File: src/rtl/sample_window8.sv
// Collects a valid/ready sample stream into eight-word windows with a double buffer.
// Define WINDOW_SLIDE_EN for sliding windows; the default build produces tumbling windows.
module sample_window8 #(
    parameter int N = 8
) (
    input  logic         clk,
    input  logic         rst_n,
    input  logic         flush,
    input  logic         in_valid,
    output logic         in_ready,
    input  logic [N-1:0] in_data,
    output logic         out_valid,
    input  logic         out_ready,
    output logic [N-1:0] x0,
    output logic [N-1:0] x1,
    output logic [N-1:0] x2,
    output logic [N-1:0] x3,
    output logic [N-1:0] x4,
    output logic [N-1:0] x5,
    output logic [N-1:0] x6,
    output logic [N-1:0] x7,
    output logic [3:0]   fill_cnt
);

    logic [N-1:0] fbuf [8];
    logic [N-1:0] xr   [8];
    logic [N-1:0] win  [8];
    logic         out_free;
    logic         accept;
    logic         pend;
    logic         load_in;
    logic         load_pend;

    assign out_free = !out_valid || out_ready;
    assign accept   = in_valid && in_ready;

`ifdef WINDOW_SLIDE_EN
    logic primed;
    logic pend_q;

    // A window completed while the output was busy still waits in fbuf, exactly as in block mode.
    assign pend      = pend_q;
    assign primed    = (fill_cnt == 4'd8) && !pend_q;
    assign in_ready  = !flush && (primed ? out_free : !pend);
    assign load_in   = accept && out_free && (primed || fill_cnt == 4'd7);
    assign load_pend = pend && out_free && !flush;
`else
    assign pend      = (fill_cnt == 4'd8);
    assign in_ready  = !flush && !pend;
    assign load_in   = accept && out_free && (fill_cnt == 4'd7);
    assign load_pend = pend && out_free && !flush;
`endif

    // NOTE: every variable gets a default first so no path through the block infers a latch.
    always_comb begin
        for (int i = 0; i < 8; i++) win[i] = fbuf[i];
        if (load_in) begin
`ifdef WINDOW_SLIDE_EN
            for (int i = 0; i < 7; i++) win[i] = fbuf[i+1];
`endif
            win[7] = in_data;
        end
    end

    // NOTE: sequential state uses non-blocking assignments so every register samples pre-edge values.
    always_ff @(posedge clk or negedge rst_n) begin
        if (!rst_n) begin
            // NOTE: the fill buffer is reset along with the control state so no stale word is ever visible.
            for (int i = 0; i < 8; i++) fbuf[i] <= '0;
            fill_cnt <= '0;
`ifdef WINDOW_SLIDE_EN
            pend_q <= 1'b0;
`endif
        end else begin
`ifdef WINDOW_SLIDE_EN
            if (accept) begin
                for (int i = 0; i < 7; i++) fbuf[i] <= fbuf[i+1];
                fbuf[7] <= in_data;
            end
            if (flush) begin
                fill_cnt <= '0;
                pend_q   <= 1'b0;
            end else begin
                if (accept && fill_cnt != 4'd8) fill_cnt <= fill_cnt + 4'd1;
                if (accept && fill_cnt == 4'd7 && !out_free) pend_q <= 1'b1;
                else if (load_pend)                          pend_q <= 1'b0;
            end
`else
            if (accept) fbuf[fill_cnt[2:0]] <= in_data;
            if (flush || load_in || load_pend) fill_cnt <= '0;
            else if (accept)                   fill_cnt <= fill_cnt + 4'd1;
`endif
        end
    end

    always_ff @(posedge clk or negedge rst_n) begin
        if (!rst_n) begin
            for (int i = 0; i < 8; i++) xr[i] <= '0;
            out_valid <= 1'b0;
        end else if (load_in || load_pend) begin
            for (int i = 0; i < 8; i++) xr[i] <= win[i];
            out_valid <= 1'b1;
        end else if (out_ready) begin
            out_valid <= 1'b0;
        end
    end

    assign x0 = xr[0];
    assign x1 = xr[1];
    assign x2 = xr[2];
    assign x3 = xr[3];
    assign x4 = xr[4];
    assign x5 = xr[5];
    assign x6 = xr[6];
    assign x7 = xr[7];

endmodule
File: config.mk
export PLATFORM = ihp-sg13g2
export DESIGN_NAME = sample_window8
export DESIGN_NICKNAME = d
export VERILOG_FILES = /design/src/rtl/sample_window8.sv
export SDC_FILE = /design/constraint.sdc
export NUM_CORES = 1
export LEC_CHECK = 0
export BUFFER_PORTS_ARGS = -buffer_cell sg13g2_buf_2
export CAP_MARGIN = 5
export CORE_UTILIZATION = 50
export CTS_CLUSTER_DIAMETER = 30
export CTS_CLUSTER_SIZE = 7
export DETAILED_ROUTE_END_ITERATION = 8
export GPL_ROUTABILITY_DRIVEN = 0
export PLACE_DENSITY = 0.74
export SKIP_LAST_GASP = 1
export SYNTH_ARGS = -nofsm -noshare
export SYNTH_HDL_FRONTEND = slang
export SYNTH_SLANG_ARGS = --single-unit
File: constraint.sdc
create_clock -name clk -period 2.94 [get_ports clk]
set_input_delay 0.588 -clock clk [delete_from_list [all_inputs] [get_ports clk]]
set_output_delay 0.588 -clock clk [all_outputs]
set_load 0.02 [all_outputs]
### Word-level counts from Yosys, hierarchy flattened

Cells that the tools add are included.

| cells by class | value |
|---|---|
| $add $sub $neg | 1 |
| reduce and logical (&&, ||, !) cells | 16 |
| order comparisons | 2 |
| muxes and demuxes | 8 |
| equal/unequal tests | 2 |
| bitwise logic cells | 1 |

Operators by type and width:

| cell | count |
|---|---|
| bitwise mux 64 bit | 1 |
| demux 8 bit (select 3 bit) | 1 |
| 2-to-1 mux 8 bit | 2 |
| 2-to-1 mux 4 bit | 2 |
| logical AND 1 bit | 7 |
| adder 4 x 1 -> 4 bit (second input constant) | 1 |
| equality test 4 x 3 -> 1 bit (second input constant) | 1 |
| equality test 4 bit (second input constant) | 1 |
| greater-or-equal comparator 4 bit (second input constant) | 1 |
| logical OR 1 bit | 4 |
| less-than comparator 4 x 1 -> 1 bit (second input constant) | 1 |
| NOT 3 -> 4 bit | 1 |
| nonzero test 2 bit | 2 |
| zero test 1 bit | 3 |
| 2-to-1 mux 1 bit | 2 |

| storage, ports and cells | value |
|---|---|
| input port bits | 13 |
| register bits after elaboration | 133 |
| output and inout bits | 70 |
| logic and storage cells | 48 |

### Depth between registers and ports, before layout

Gate-level depths: netlist of the first run.

| depth | value |
|---|---|
| depth in word-level cells | 9 |
| mapped depth | 7 |
| mapped depth without buffers | 4 |

### Least setup slack after synthesis of the first run

OpenSTA, ideal clock, no wires.

| timing path | value |
|---|---|
| kind | input to register |
| start | in flush |
| end | reg fbuf[56] (netlist bit) |
| path buffers | 1 |
| stages | 5 |
| slack | 1.467 ns |
| arrival | 1.351 ns |
| data required time | 2.818 ns |
| library setup time | 0.122 ns |
| path through | nand2b_1 > or2_1 > buf_1 > nor3_2 > mux2_1 |

| on the way | value |
|---|---|
| cells in the longest elaborated chain, start to end | 3 |

RTL lines:

| item | line | text |
|---|---|---|
| from (decl) | 8 | `input logic flush,` |
| zero test 1 bit | 49 | `assign in_ready = !flush && !pend;` |
| logical AND 1 bit | 49 |  |
| logical AND 1 bit | 35 | `assign accept = in_valid && in_ready;` |
| to (signal, indexed assignment) | 89 | `if (accept) fbuf[fill_cnt[2:0]] <= in_data;` |
| to (decl) | 25 | `logic [N-1:0] fbuf [8];` |

No other way between the ends.
A chain may end at the register's enable or synchronous reset.

### Worst setup path in the final report of the first run

| timing path | value |
|---|---|
| start | reg fill_cnt[0] |
| end | reg xr (netlist bit x0[3]) |

| on the way | value |
|---|---|
| cells in the longest elaborated chain, start to end | 7 |
| elaborated cells between the ends (all ways) | 10 |
| classes of those cells | eq/ne: 2; reduce/logical: 8 |

RTL lines:

| item | line | text |
|---|---|---|
| from (decl) | 22 | `output logic [3:0] fill_cnt` |
| from (signal assigned) | 91 | `else if (accept) fill_cnt <= fill_cnt + 4'd1;` |
| equality test 4 bit | 48 | `assign pend = (fill_cnt == 4'd8);` |
| zero test 1 bit | 49 |  |
| logical AND 1 bit | 49 |  |
| logical AND 1 bit | 35 |  |
| logical AND 1 bit (2 in series) | 50 | `assign load_in = accept && out_free && (fill_cnt == 4'd7);` |
| logical OR 1 bit * | 100 | `end else if (load_in \|\| load_pend) begin` |
| to (decl) | 26 | `logic [N-1:0] xr [8];` |

Every way passes the cells marked *; elsewhere a longest branch is shown, timed or not.

==> run metrics, run 1 <==
DRC errors left=0; arrival time of the worst setup path=2190 ps; number of global-route vias before repair=3497; post-cts sizing count=0; count of clock tree sinks=133; fin crit share=64.29%; CTS tree=done; max-fanout violation count=1; Reg2Reg Launch Point=fill_cnt[0]$_DFFE_PN0P_; area of the core=0.01881 mm^2; Post-Route Skew=8.528 ps; total iterations of the first detailed-routing run=4; count leader, synth=dfrbpq_1; RSZ-0062 raised after global routing=false; post-route ant nets=0; sw frac=15.00%; count of cell types in the netlist=24; CTS Buf Count=49; Yosys top cell area share=67.77%; GRT Util Overall=7.584%; most common library cells after synthesis=dfrbpq_1 (133), mux2_1 (126), buf_1 (12), nand2b_1 (12), nor2_1 (8); DIE HEIGHT=173.7 um; final setup margin=1050 ps; Die ar.=0.03016 mm^2; largest net degree at the start of global routing=17; sw power=0.0006181 W; DRT Wirelength=16400 um; Tmin final=1890 ps; DPL Wire Length=11980 um; Tap Count=0; worst-skew pair later-pin latency=430 ps; die span in x=173.7 um; dominant cells by area after synthesis=dfrbpq_1 (68%), mux2_1 (24%), buf_8 (1.2%), nand2b_1 (1.1%), buf_1 (0.91%); Comb pwr share=3.7%; critical-path maximum fanout=8; power per standard cell area=363.4 mW/mm^2; syn nets=352; Leak=546.8 nW; hold path depth=2; Cells after Synth=339; WP data required=3240 ps; share of cells above drive strength 1=27.35%; Most Frequent Cell on Critical Path=buf_1; slew of the pin with the lowest slew margin=559.6 ps; min-delay worst type=register to register; Max-Cap Viols=0; antenna violations before repair=0; Pint=0.003501 W; GRT Residual Overflow=0; first-pass GRT wire length=25620 um; Slowest-stage cell, CP=nor4_2; top cell type by total area after synthesis=dfrbpq_1; Max Root-Sink Buffers=3; H-tree depth=5; IO buf count=82; VDD IR-drop max=0.001906 V; Fin. Hold Viols=0; WL/cell=32.73 um; DR vias/cell=6.170; via count=3091; Seq pwr share=64.4%; fin nets=511; P&R area growth vs syn=17.93%; Slew headroom=77.68%; setup TNS=0 ps; YS warnings=1; Hold Startpoint=x7[4]$_DFFE_PN0P_; Core Util, Final=60.27%; Peak Freq=529.1 MHz; Initial Utilization=51.11%; reg2reg end=x0[3]$_DFFE_PN0P_; Root Buffer=buf_4; I/O pin total=83; critical path cell sequence=buf_1 -> or2_1 -> nor4_2 -> nor2_1 -> buf_1 -> buf_1 -> mux2_1; Post-CTS Hold Fix Bufs=0; #FFs+latches synth=133; Cell Area, Synth=0.009615 mm^2; Reg clk slew, reported paths=40 ps; register area share after synthesis=67.77%; Slew Limit Fails=0; CP endpoint kind=register; Hold Path Sink=x7[4]$_DFFE_PN0P_; Crit Path Category=register to register; Reg2Reg Setup Slack=1050 ps; FF-to-FF path depth=7; biggest cell delay along the critical path=380 ps; outcome=complete, but fails checks; failing checks=max-fanout violations; DRT iter0 DRCs=122; dominant synthesized flop cell=dfrbpq_1; Setup-failing EPs final=0; startpoint types=register; Post-CTS Setup Inserts=0; site row count=36; Clock power frac=31.9%; syn avg cell area=28.36 um^2; dpl ws=814.3 ps; # diodes=0
[logic make-up after synthesis]
family | after synthesis | synth area share, %
mux | 126 | 23.78
simple gates | 38 | 3.869
compound gates | 13 | 1.319
flops | 133 | 67.77
buf+inv | 26 | 2.812
xor+xnor | 3 | 0.4529
[per-stage QoR]
stage	hold WS [ps]	power, W	cell area (um^2)	std cells
4_1_cts	309.5	0.004132	11340	501
6_report	306.4	0.004120	11340	501
2_1_floorplan	298.6	0.002757	9615	339
5_1_grt	323.5	0.004249	11340	501
3_5_place_dp	298.0	0.002833	10450	447
3_3_place_gp	293.8	0.002825	10450	447
[layer usage]
metal,GRT usage (%),wire length (um)
Metal5,0,0
Metal4,0,56
Metal3,12.80,7924
Metal2,18.10,8416
[worst max path at each step]
stage / start / endpoint / slack (ps) / depth (start not counted)
floorplan: flush / fbuf[56]$_DFFE_PN0P_ / 1470 / 5
CTS: fill_cnt[0]$_DFFE_PN0P_ / x0[3]$_DFFE_PN0P_ / 1050 / 7
detailed placement: flush / x3[4]$_DFFE_PN0P_ / 810 / 7
finish: fill_cnt[0]$_DFFE_PN0P_ / x0[3]$_DFFE_PN0P_ / 1050 / 7
global route: fill_cnt[0]$_DFFE_PN0P_ / x2[6]$_DFFE_PN0P_ / 910 / 7
global placement: flush / x2[5]$_DFFE_PN0P_ / 860 / 7
[power by group through the flow]
stage          Clock [W]  Sequential (W)  Combinational, W
2_1_floorplan          0         0.00267         0.0000865
3_3_place_gp           0         0.00268          0.000146
3_5_place_dp           0         0.00268          0.000151
4_1_cts          0.00132         0.00266          0.000152
5_1_grt          0.00142         0.00266          0.000167
6_report         0.00132         0.00265          0.000151
[flip-flops by register name, indices dropped and copies added (netlist names)]
signal     cells
x1             8
x7             8
fill_cnt       4
x0             8
x2             8
fbuf          64
out_valid      1
x6             8
x5             8
x4             8
x3             8
[critical path, delay by kind of cell (launching register included)]
family                 cells  cell delay, ps
flip-flops                 1             190
buffers and inverters      3             530
AND/OR/NAND/NOR            3             870
multiplexers               1             170
[cells in the final DEF, fill, tap and decap left out]
master	n
dfrbpq_1	133
mux2_1	126
buf_2	82
buf_1	46
buf_4	33
buf_8	16
nand2b_1	12
inv_1	11
nor2_1	8
a21oi_1	5
a22oi_1	5
or2_1	3
nor3_1	3
o21ai_1	3
nor2_2	3
nand2_1	2
nor4_2	2
xor2_1	2
nor2b_1	1
nand3_1	1
and3_1	1
nor3_2	1
nand3b_1	1
xnor2_1	1
[cell type report]
| cell class | instances | area [um^2] |
|---|---|---|
| Clock buffer | 49 | 856.4 |
| Clock inverter | 5 | 27.22 |
| Fill cell | 913 | 7474 |
| Inverter | 6 | 32.66 |
| Multi-Input combinational cell | 180 | 2829 |
| Sequential cell | 133 | 6516 |
| Timing Repair Buffer | 128 | 1078 |
(Power assumes the default switching activity.)
==> run 2: changes to the inputs <==
--- a/config.mk
+++ b/config.mk
@@ -5,6 +5,7 @@
 export SDC_FILE = /design/constraint.sdc
 export NUM_CORES = 1
 export LEC_CHECK = 0
+export ABC_AREA = 1
 export BUFFER_PORTS_ARGS = -buffer_cell sg13g2_buf_2
 export CAP_MARGIN = 5
 export CORE_UTILIZATION = 50
@@ -12,7 +13,7 @@
 export CTS_CLUSTER_SIZE = 7
 export DETAILED_ROUTE_END_ITERATION = 8
 export GPL_ROUTABILITY_DRIVEN = 0
-export PLACE_DENSITY = 0.74
+export PLACE_DENSITY = 0.76
 export SKIP_LAST_GASP = 1
 export SYNTH_ARGS = -nofsm -noshare
 export SYNTH_HDL_FRONTEND = slang
==> constraint.sdc (replaced) <==
create_clock -name clk -period 1.66 [get_ports clk]
set_input_delay 0.332 -clock clk [delete_from_list [all_inputs] [get_ports clk]]
set_output_delay 0.332 -clock clk [all_outputs]
set_load 0.02 [all_outputs]
==> run 2 against run 1 <==
  * The run still ends with max-fanout violations unresolved
  * Clock power rose to 3.0 times the previous value
  * Design area rose by 12%
  * Flip-flop and latch count did not move
  * Setup slack got worse by 910 ps
  * Largest power group unchanged
  * Synthesized cell count rose by 66%
  * Critical endpoint is now x0[7]$_DFFE_PN0P_
  * Routed wire length rose by 19%
  * Maximum frequency rose by 25%
  * Via count rose by 40%
  * Clock-buffer cell count did not move
  * Critical path type unchanged
==> run metrics, run 2 <==
outcome=complete, but fails checks; failing checks=max-fanout violations; Max-Cap Viols=0; Die ar.=0.03179 mm^2; power per standard cell area=710.5 mW/mm^2; first-pass GRT wire length=30830 um; syn avg cell area=18.24 um^2; antenna violations before repair=0; RSZ-0062 raised after global routing=false; post-cts sizing count=0; largest net degree at the start of global routing=17; DR vias/cell=5.843; DRT Wirelength=19510 um; dominant synthesized flop cell=dfrbpq_1; top cell type by total area after synthesis=dfrbpq_1; Biggest register=fbuf; register area share after synthesis=63.46%; P&R area growth vs syn=23.36%; Crit Path Category=register to register; post-route ant nets=0; Post-Route Skew=7.852 ps; startpoint types=register; Tmin final=1517 ps; site row count=37; CTS Buf Count=49; max reg flops=64; CTS tree=done; Root Buffer=buf_8; Post-CTS Hold Fix Bufs=0; commonest non-fill, non-tap cell in the layout=nand2_1; GRT Util Overall=8.556%; Tap Count=0; FF-to-FF path depth=10; fin crit share=91.38%; WP data required=1900 ps; Metal3 GRT Util=12.82%; YS warnings=1; Reg clk slew, reported paths=30 ps; count of clock tree sinks=133; Setup-failing EPs final=0; Comb pwr share=3.0%; DRT iter0 DRCs=169; die span in x=178.3 um; Clock power frac=44.7%; fin nets=750; hold path depth=3; dominant cells by area after synthesis=dfrbpq_1 (63%), nand2_1 (14%), nand2_2 (5.6%), a21oi_1 (3.3%), nor2_1 (3.0%); syn nets=576; IO buf count=82; max-fanout violation count=1; WL/cell=26.36 um; Hold Path Sink=fbuf[61]$_DFFE_PN0P_; setup TNS=0 ps; share of cells above drive strength 1=27.84%; Cell Area, Synth=0.01027 mm^2; count leader, synth=nand2_1; hold slack=163.8 ps; arrival time of the worst setup path=1760 ps; DRC errors left=0; Post-CTS Setup Inserts=0; reg2reg end=x0[7]$_DFFE_PN0P_; most common library cells after synthesis=nand2_1 (192), dfrbpq_1 (133), nand2_2 (53); Metal2 Track Usage GR=22.00%; VDD IR-drop max=0.02213 V; number of global-route vias before repair=4596; I/O pin total=83; # diodes=0; CP endpoint kind=register; Initial Utilization=51.32%; Slew Limit Fails=0; #FFs+latches synth=133; Yosys top cell area share=63.46%; Seq pwr share=52.4%; H-tree depth=5; Hold Startpoint=in_data[5]; Max Root-Sink Buffers=3; Reg2Reg Setup Slack=140 ps; min-delay worst type=input port to register; area of the core=0.02001 mm^2; DIE HEIGHT=178.3 um; critical-path maximum fanout=8; via count=4324; total iterations of the first detailed-routing run=6; count of cell types in the netlist=21; Leak=559.5 nW; Peak Freq=659.2 MHz; Metal4 Use GR=0.4116%; worst-skew pair later-pin latency=360 ps; Slew headroom=84.26%; Cells after Synth=563; slew of the pin with the lowest slew margin=394.8 ps; Reg2Reg Launch Point=fill_cnt[2]$_DFFE_PN0P_; DPL Wire Length=13960 um; most used routing layer=Metal2; Pint=0.007580 W; most frequent cells in the layout=nand2_1 (192), dfrbpq_1 (133), buf_2 (87), buf_1 (54), nand2_2 (53); sw frac=15.76%; sw power=0.001418 W; GRT Residual Overflow=0; Fin. Hold Viols=0
-- run 2: worst max-delay path by stage --
stage,to,start,depth (start not counted)
6_report,x0[7]$_DFFE_PN0P_,fill_cnt[2]$_DFFE_PN0P_,10
5_1_grt,x6[6]$_DFFE_PN0P_,fill_cnt[2]$_DFFE_PN0P_,10
4_1_cts,x6[6]$_DFFE_PN0P_,fill_cnt[2]$_DFFE_PN0P_,10
3_5_place_dp,x6[6]$_DFFE_PN0P_,out_ready,9
3_3_place_gp,x0[1]$_DFFE_PN0P_,out_ready,10
2_1_floorplan,x7[0]$_DFFE_PN0P_,fill_cnt[2]$_DFFE_PN0P_,9
-- run 2: final cells by class --
class                      count  area, um^2
timing repair buffer         146        1272
clock buffer                  49        1504
fill                         958        7339
sequential                   133        6516
clock inverter                 5       27.22
inverter                      17       101.6
multi-input combinational    390        3246
-- run 2: worst max-delay path, stage by stage (launching register included) --
cell	delay, ps
dfrbpq_1	280
nor2_1	100
nand2_1	90
nand2_1	90
nor2b_1	100
nand2_1	100
nand2_1	90
buf_1	180
buf_1	200
nand2_1	110
nand2_1	50
-- run 2: metal layers --
metal / wire length [um] / part of all wire, % / vias to the layer above
Metal4: 548 / 2.8 / 0
Metal5: 0 / 0 / -
Metal3: 8256 / 42 / 71
Metal1: - / - / 2243
Metal2: 10700 / 55 / 2010
-- run 2: power by group through the flow --
stage | Sequential, W | Combinational [W] | Clock (W)
finish | 0.00471 | 0.000266 | 0.00402
global route | 0.00473 | 0.000299 | 0.00420
CTS | 0.00471 | 0.000266 | 0.00404
detailed placement | 0.00474 | 0.000258 | 0
global placement | 0.00473 | 0.000243 | 0
floorplan | 0.00472 | 0.000125 | 0
-- run 2: cells by family (layout without fill, tap and decap cells) --
| family | after synthesis | in the layout | share of synthesized area (%) |
|---|---|---|---|
| xor+xnor | 2 | 2 | 0.2827 |
| flops | 133 | 133 | 63.46 |
| buf+inv | 40 | 217 | 4.930 |
| simple gates | 334 | 334 | 26.56 |
| compound gates | 54 | 54 | 4.771 |
-- run 2: per-stage QoR --
stage	total power (W)	cell area [um^2]	utilization [%]	cells	worst slack, ps
2_1_floorplan	0.004848	10270	-	563	500.2
3_3_place_gp	0.004978	11140	55.66	686	192.8
3_5_place_dp	0.005000	11140	55.66	686	152.5
4_1_cts	0.009020	12670	63.31	740	182.9
5_1_grt	0.009231	12670	63.31	740	44.45
6_report	0.008999	12670	63.31	740	143.0
==> run 3: changes to the inputs <==
--- a/config.mk
+++ b/config.mk
@@ -8,12 +8,11 @@
 export ABC_AREA = 1
 export BUFFER_PORTS_ARGS = -buffer_cell sg13g2_buf_2
 export CAP_MARGIN = 5
-export CORE_UTILIZATION = 50
+export CORE_UTILIZATION = 35
 export CTS_CLUSTER_DIAMETER = 30
 export CTS_CLUSTER_SIZE = 7
 export DETAILED_ROUTE_END_ITERATION = 8
 export GPL_ROUTABILITY_DRIVEN = 0
-export PLACE_DENSITY = 0.76
 export SKIP_LAST_GASP = 1
 export SYNTH_ARGS = -nofsm -noshare
 export SYNTH_HDL_FRONTEND = slang
==> run 3 against run 2 <==
  * The flow still finishes with violations (max-fanout violations)
  * Via count up 0.39%
  * Clock-buffer cell count unchanged
  * Critical path type is now register to output pin
  * Power down 0.29%
  * Setup slack improved by 95 ps
  * Global-route usage decreased by 1.9 points
  * Maximum frequency grew 6.7%
  * Die area up 34%
  * Routed wire length is 5.1% higher
==> run metrics, run 3 (same netlist as run 2, synthesis figures left out) <==
outcome=complete, but fails checks; failing checks=max-fanout violations; Slew Limit Fails=0; H-tree depth=5; number of global-route vias before repair=4628; critical-path maximum fanout=7; Most Frequent Cell on Critical Path=nand2_1; Pwr Total=0.008973 W; CTS Buf Count=49; post-route ant nets=0; max reg flops=64; Pint=0.007581 W; power per standard cell area=706.8 mW/mm^2; sw frac=15.50%; GRT Residual Overflow=0; startpoint types=register; die span in x=206.3 um; count of clock tree sinks=133; critical path cell sequence=nor2_1 -> nand2_1 -> nand2_1 -> inv_1 -> buf_2; Setup-failing EPs final=0; CTS tree=done; via count=4341; GRT Util Overall=6.652%; post-cts sizing count=0; DRT Wirelength=20500 um; Biggest register=fbuf; Initial Utilization=36.13%; total iterations of the first detailed-routing run=4; most frequent cells in the layout=nand2_1 (192), dfrbpq_1 (133), buf_2 (85), buf_1 (65), nand2_2 (53); hold slack=148.1 ps; WL/cell=27.41 um; Post-CTS Hold Fix Bufs=0; CP endpoint kind=output pin; Root Buffer=buf_8; IO buf count=82; Slew headroom=86.22%; fillcell total=1674; worst-skew pair later-pin latency=370 ps; Comb pwr share=2.9%; first-pass GRT wire length=31830 um; Tmin final=1422 ps; largest net degree at the start of global routing=17; share of cells above drive strength 1=27.14%; fin nets=758; RSZ-0062 raised after global routing=false; max-fanout violation count=1; DPL Wire Length=15270 um; Post-Route Skew=13.56 ps; fin crit share=85.64%; P&R area growth vs syn=23.64%; Crit Path Category=register to output pin; # diodes=0; Post-DP Area=0.01113 mm^2; Slowest-stage cell, CP=dfrbpq_1; Seq pwr share=52.5%; VDD IR-drop max=0.007996 V; register area=0.006516 mm^2; Max Root-Sink Buffers=3; setup TNS=0 ps; site row count=44; final setup margin=238.4 ps; Leak=1067 nW; DR vias/cell=5.803; multi-input combinational cell area=0.003246 mm^2; Peak Freq=703.4 MHz; I/O pin total=83; WP data required=1330 ps; Reg2Reg Setup Slack=240 ps; sw power=0.001391 W; DRT iter0 DRCs=161; Fin. Hold Viols=0; area of the core=0.02842 mm^2; Max-Cap Viols=0; min-delay worst type=input port to register; Tap Count=0; slew of the pin with the lowest slew margin=345.6 ps; commonest non-fill, non-tap cell in the layout=nand2_1; post-route cell area=0.01270 mm^2; DRC errors left=0; Die ar.=0.04255 mm^2; Reg clk slew, reported paths=30 ps; biggest cell delay along the critical path=270 ps; DIE HEIGHT=206.3 um; dpl ws=135.7 ps; antenna violations before repair=0; Clock power frac=44.6%; arrival time of the worst setup path=1090 ps
[run 3: cell count changes in the layout (fill, tap and decap cells not counted), sizes merged]
cell | previous run | this run
buf | 195 | 203
[run 3: repair_timing]
item,in CTS,in global routing
setup buffers,0,4
endpoints found under the setup margin,0,10
endpoints found under the hold margin,0,0
[run 3: final cells by class]
cell class,instances,area share [%]
flip-flops and latches,133,51.32
clock buffers,49,11.85
inverters,17,0.8003
clock inverters,5,0.2144
multi-input cells,390,25.57
repair buffers,154,10.25
[run 3: routing by layer]
metal / vias to the layer above / routed length, um / GRT usage [%]
Metal1: 2263 / - / -
Metal2: 1980 / 10950 / 16.82
Metal3: 93 / 8858 / 10.23
Metal4: 5 / 691 / 0.2714
Metal5: - / 6 / 0
[run 3: worst max-delay path, delay by kind of cell, from the launching register on]
kind                   cells  cell delay [ps]
DFF                        1              270
and+or+nand+nor            3              310
buffers and inverters      2              150
[run 3: metrics by stage]
stage | cells | util (%)
after CTS | 744 | 44.54
after global routing | 748 | 44.67
final | 748 | 44.67
after global placement | 690 | 39.15
after detailed placement | 690 | 39.15
after floorplan | 563 | -
[run 3: power by group through the flow]
stage	sequential [W]	clock [W]	combinational, W
6_report	0.00471	0.00400	0.000260
5_1_grt	0.00473	0.00421	0.000296
4_1_cts	0.00471	0.00405	0.000258
3_5_place_dp	0.00474	0	0.000255
3_3_place_gp	0.00474	0	0.000243
2_1_floorplan	0.00472	0	0.000125
[run 3: final timing paths]
kind	endpoint	startpoint	cells after the start
min	fbuf[60]$_DFFE_PN0P_	in_data[4]	3
min in group asynchronous	fbuf[36]$_DFFE_PN0P_	rst_n	2
min reg2reg	fbuf[26]$_DFFE_PN0P_	fbuf[26]$_DFFE_PN0P_	2
max reg2reg	x6[7]$_DFFE_PN0P_	fill_cnt[1]$_DFFE_PN0P_	10
max in group asynchronous	x4[4]$_DFFE_PN0P_	rst_n	3
max	in_ready	fill_cnt[1]$_DFFE_PN0P_	5
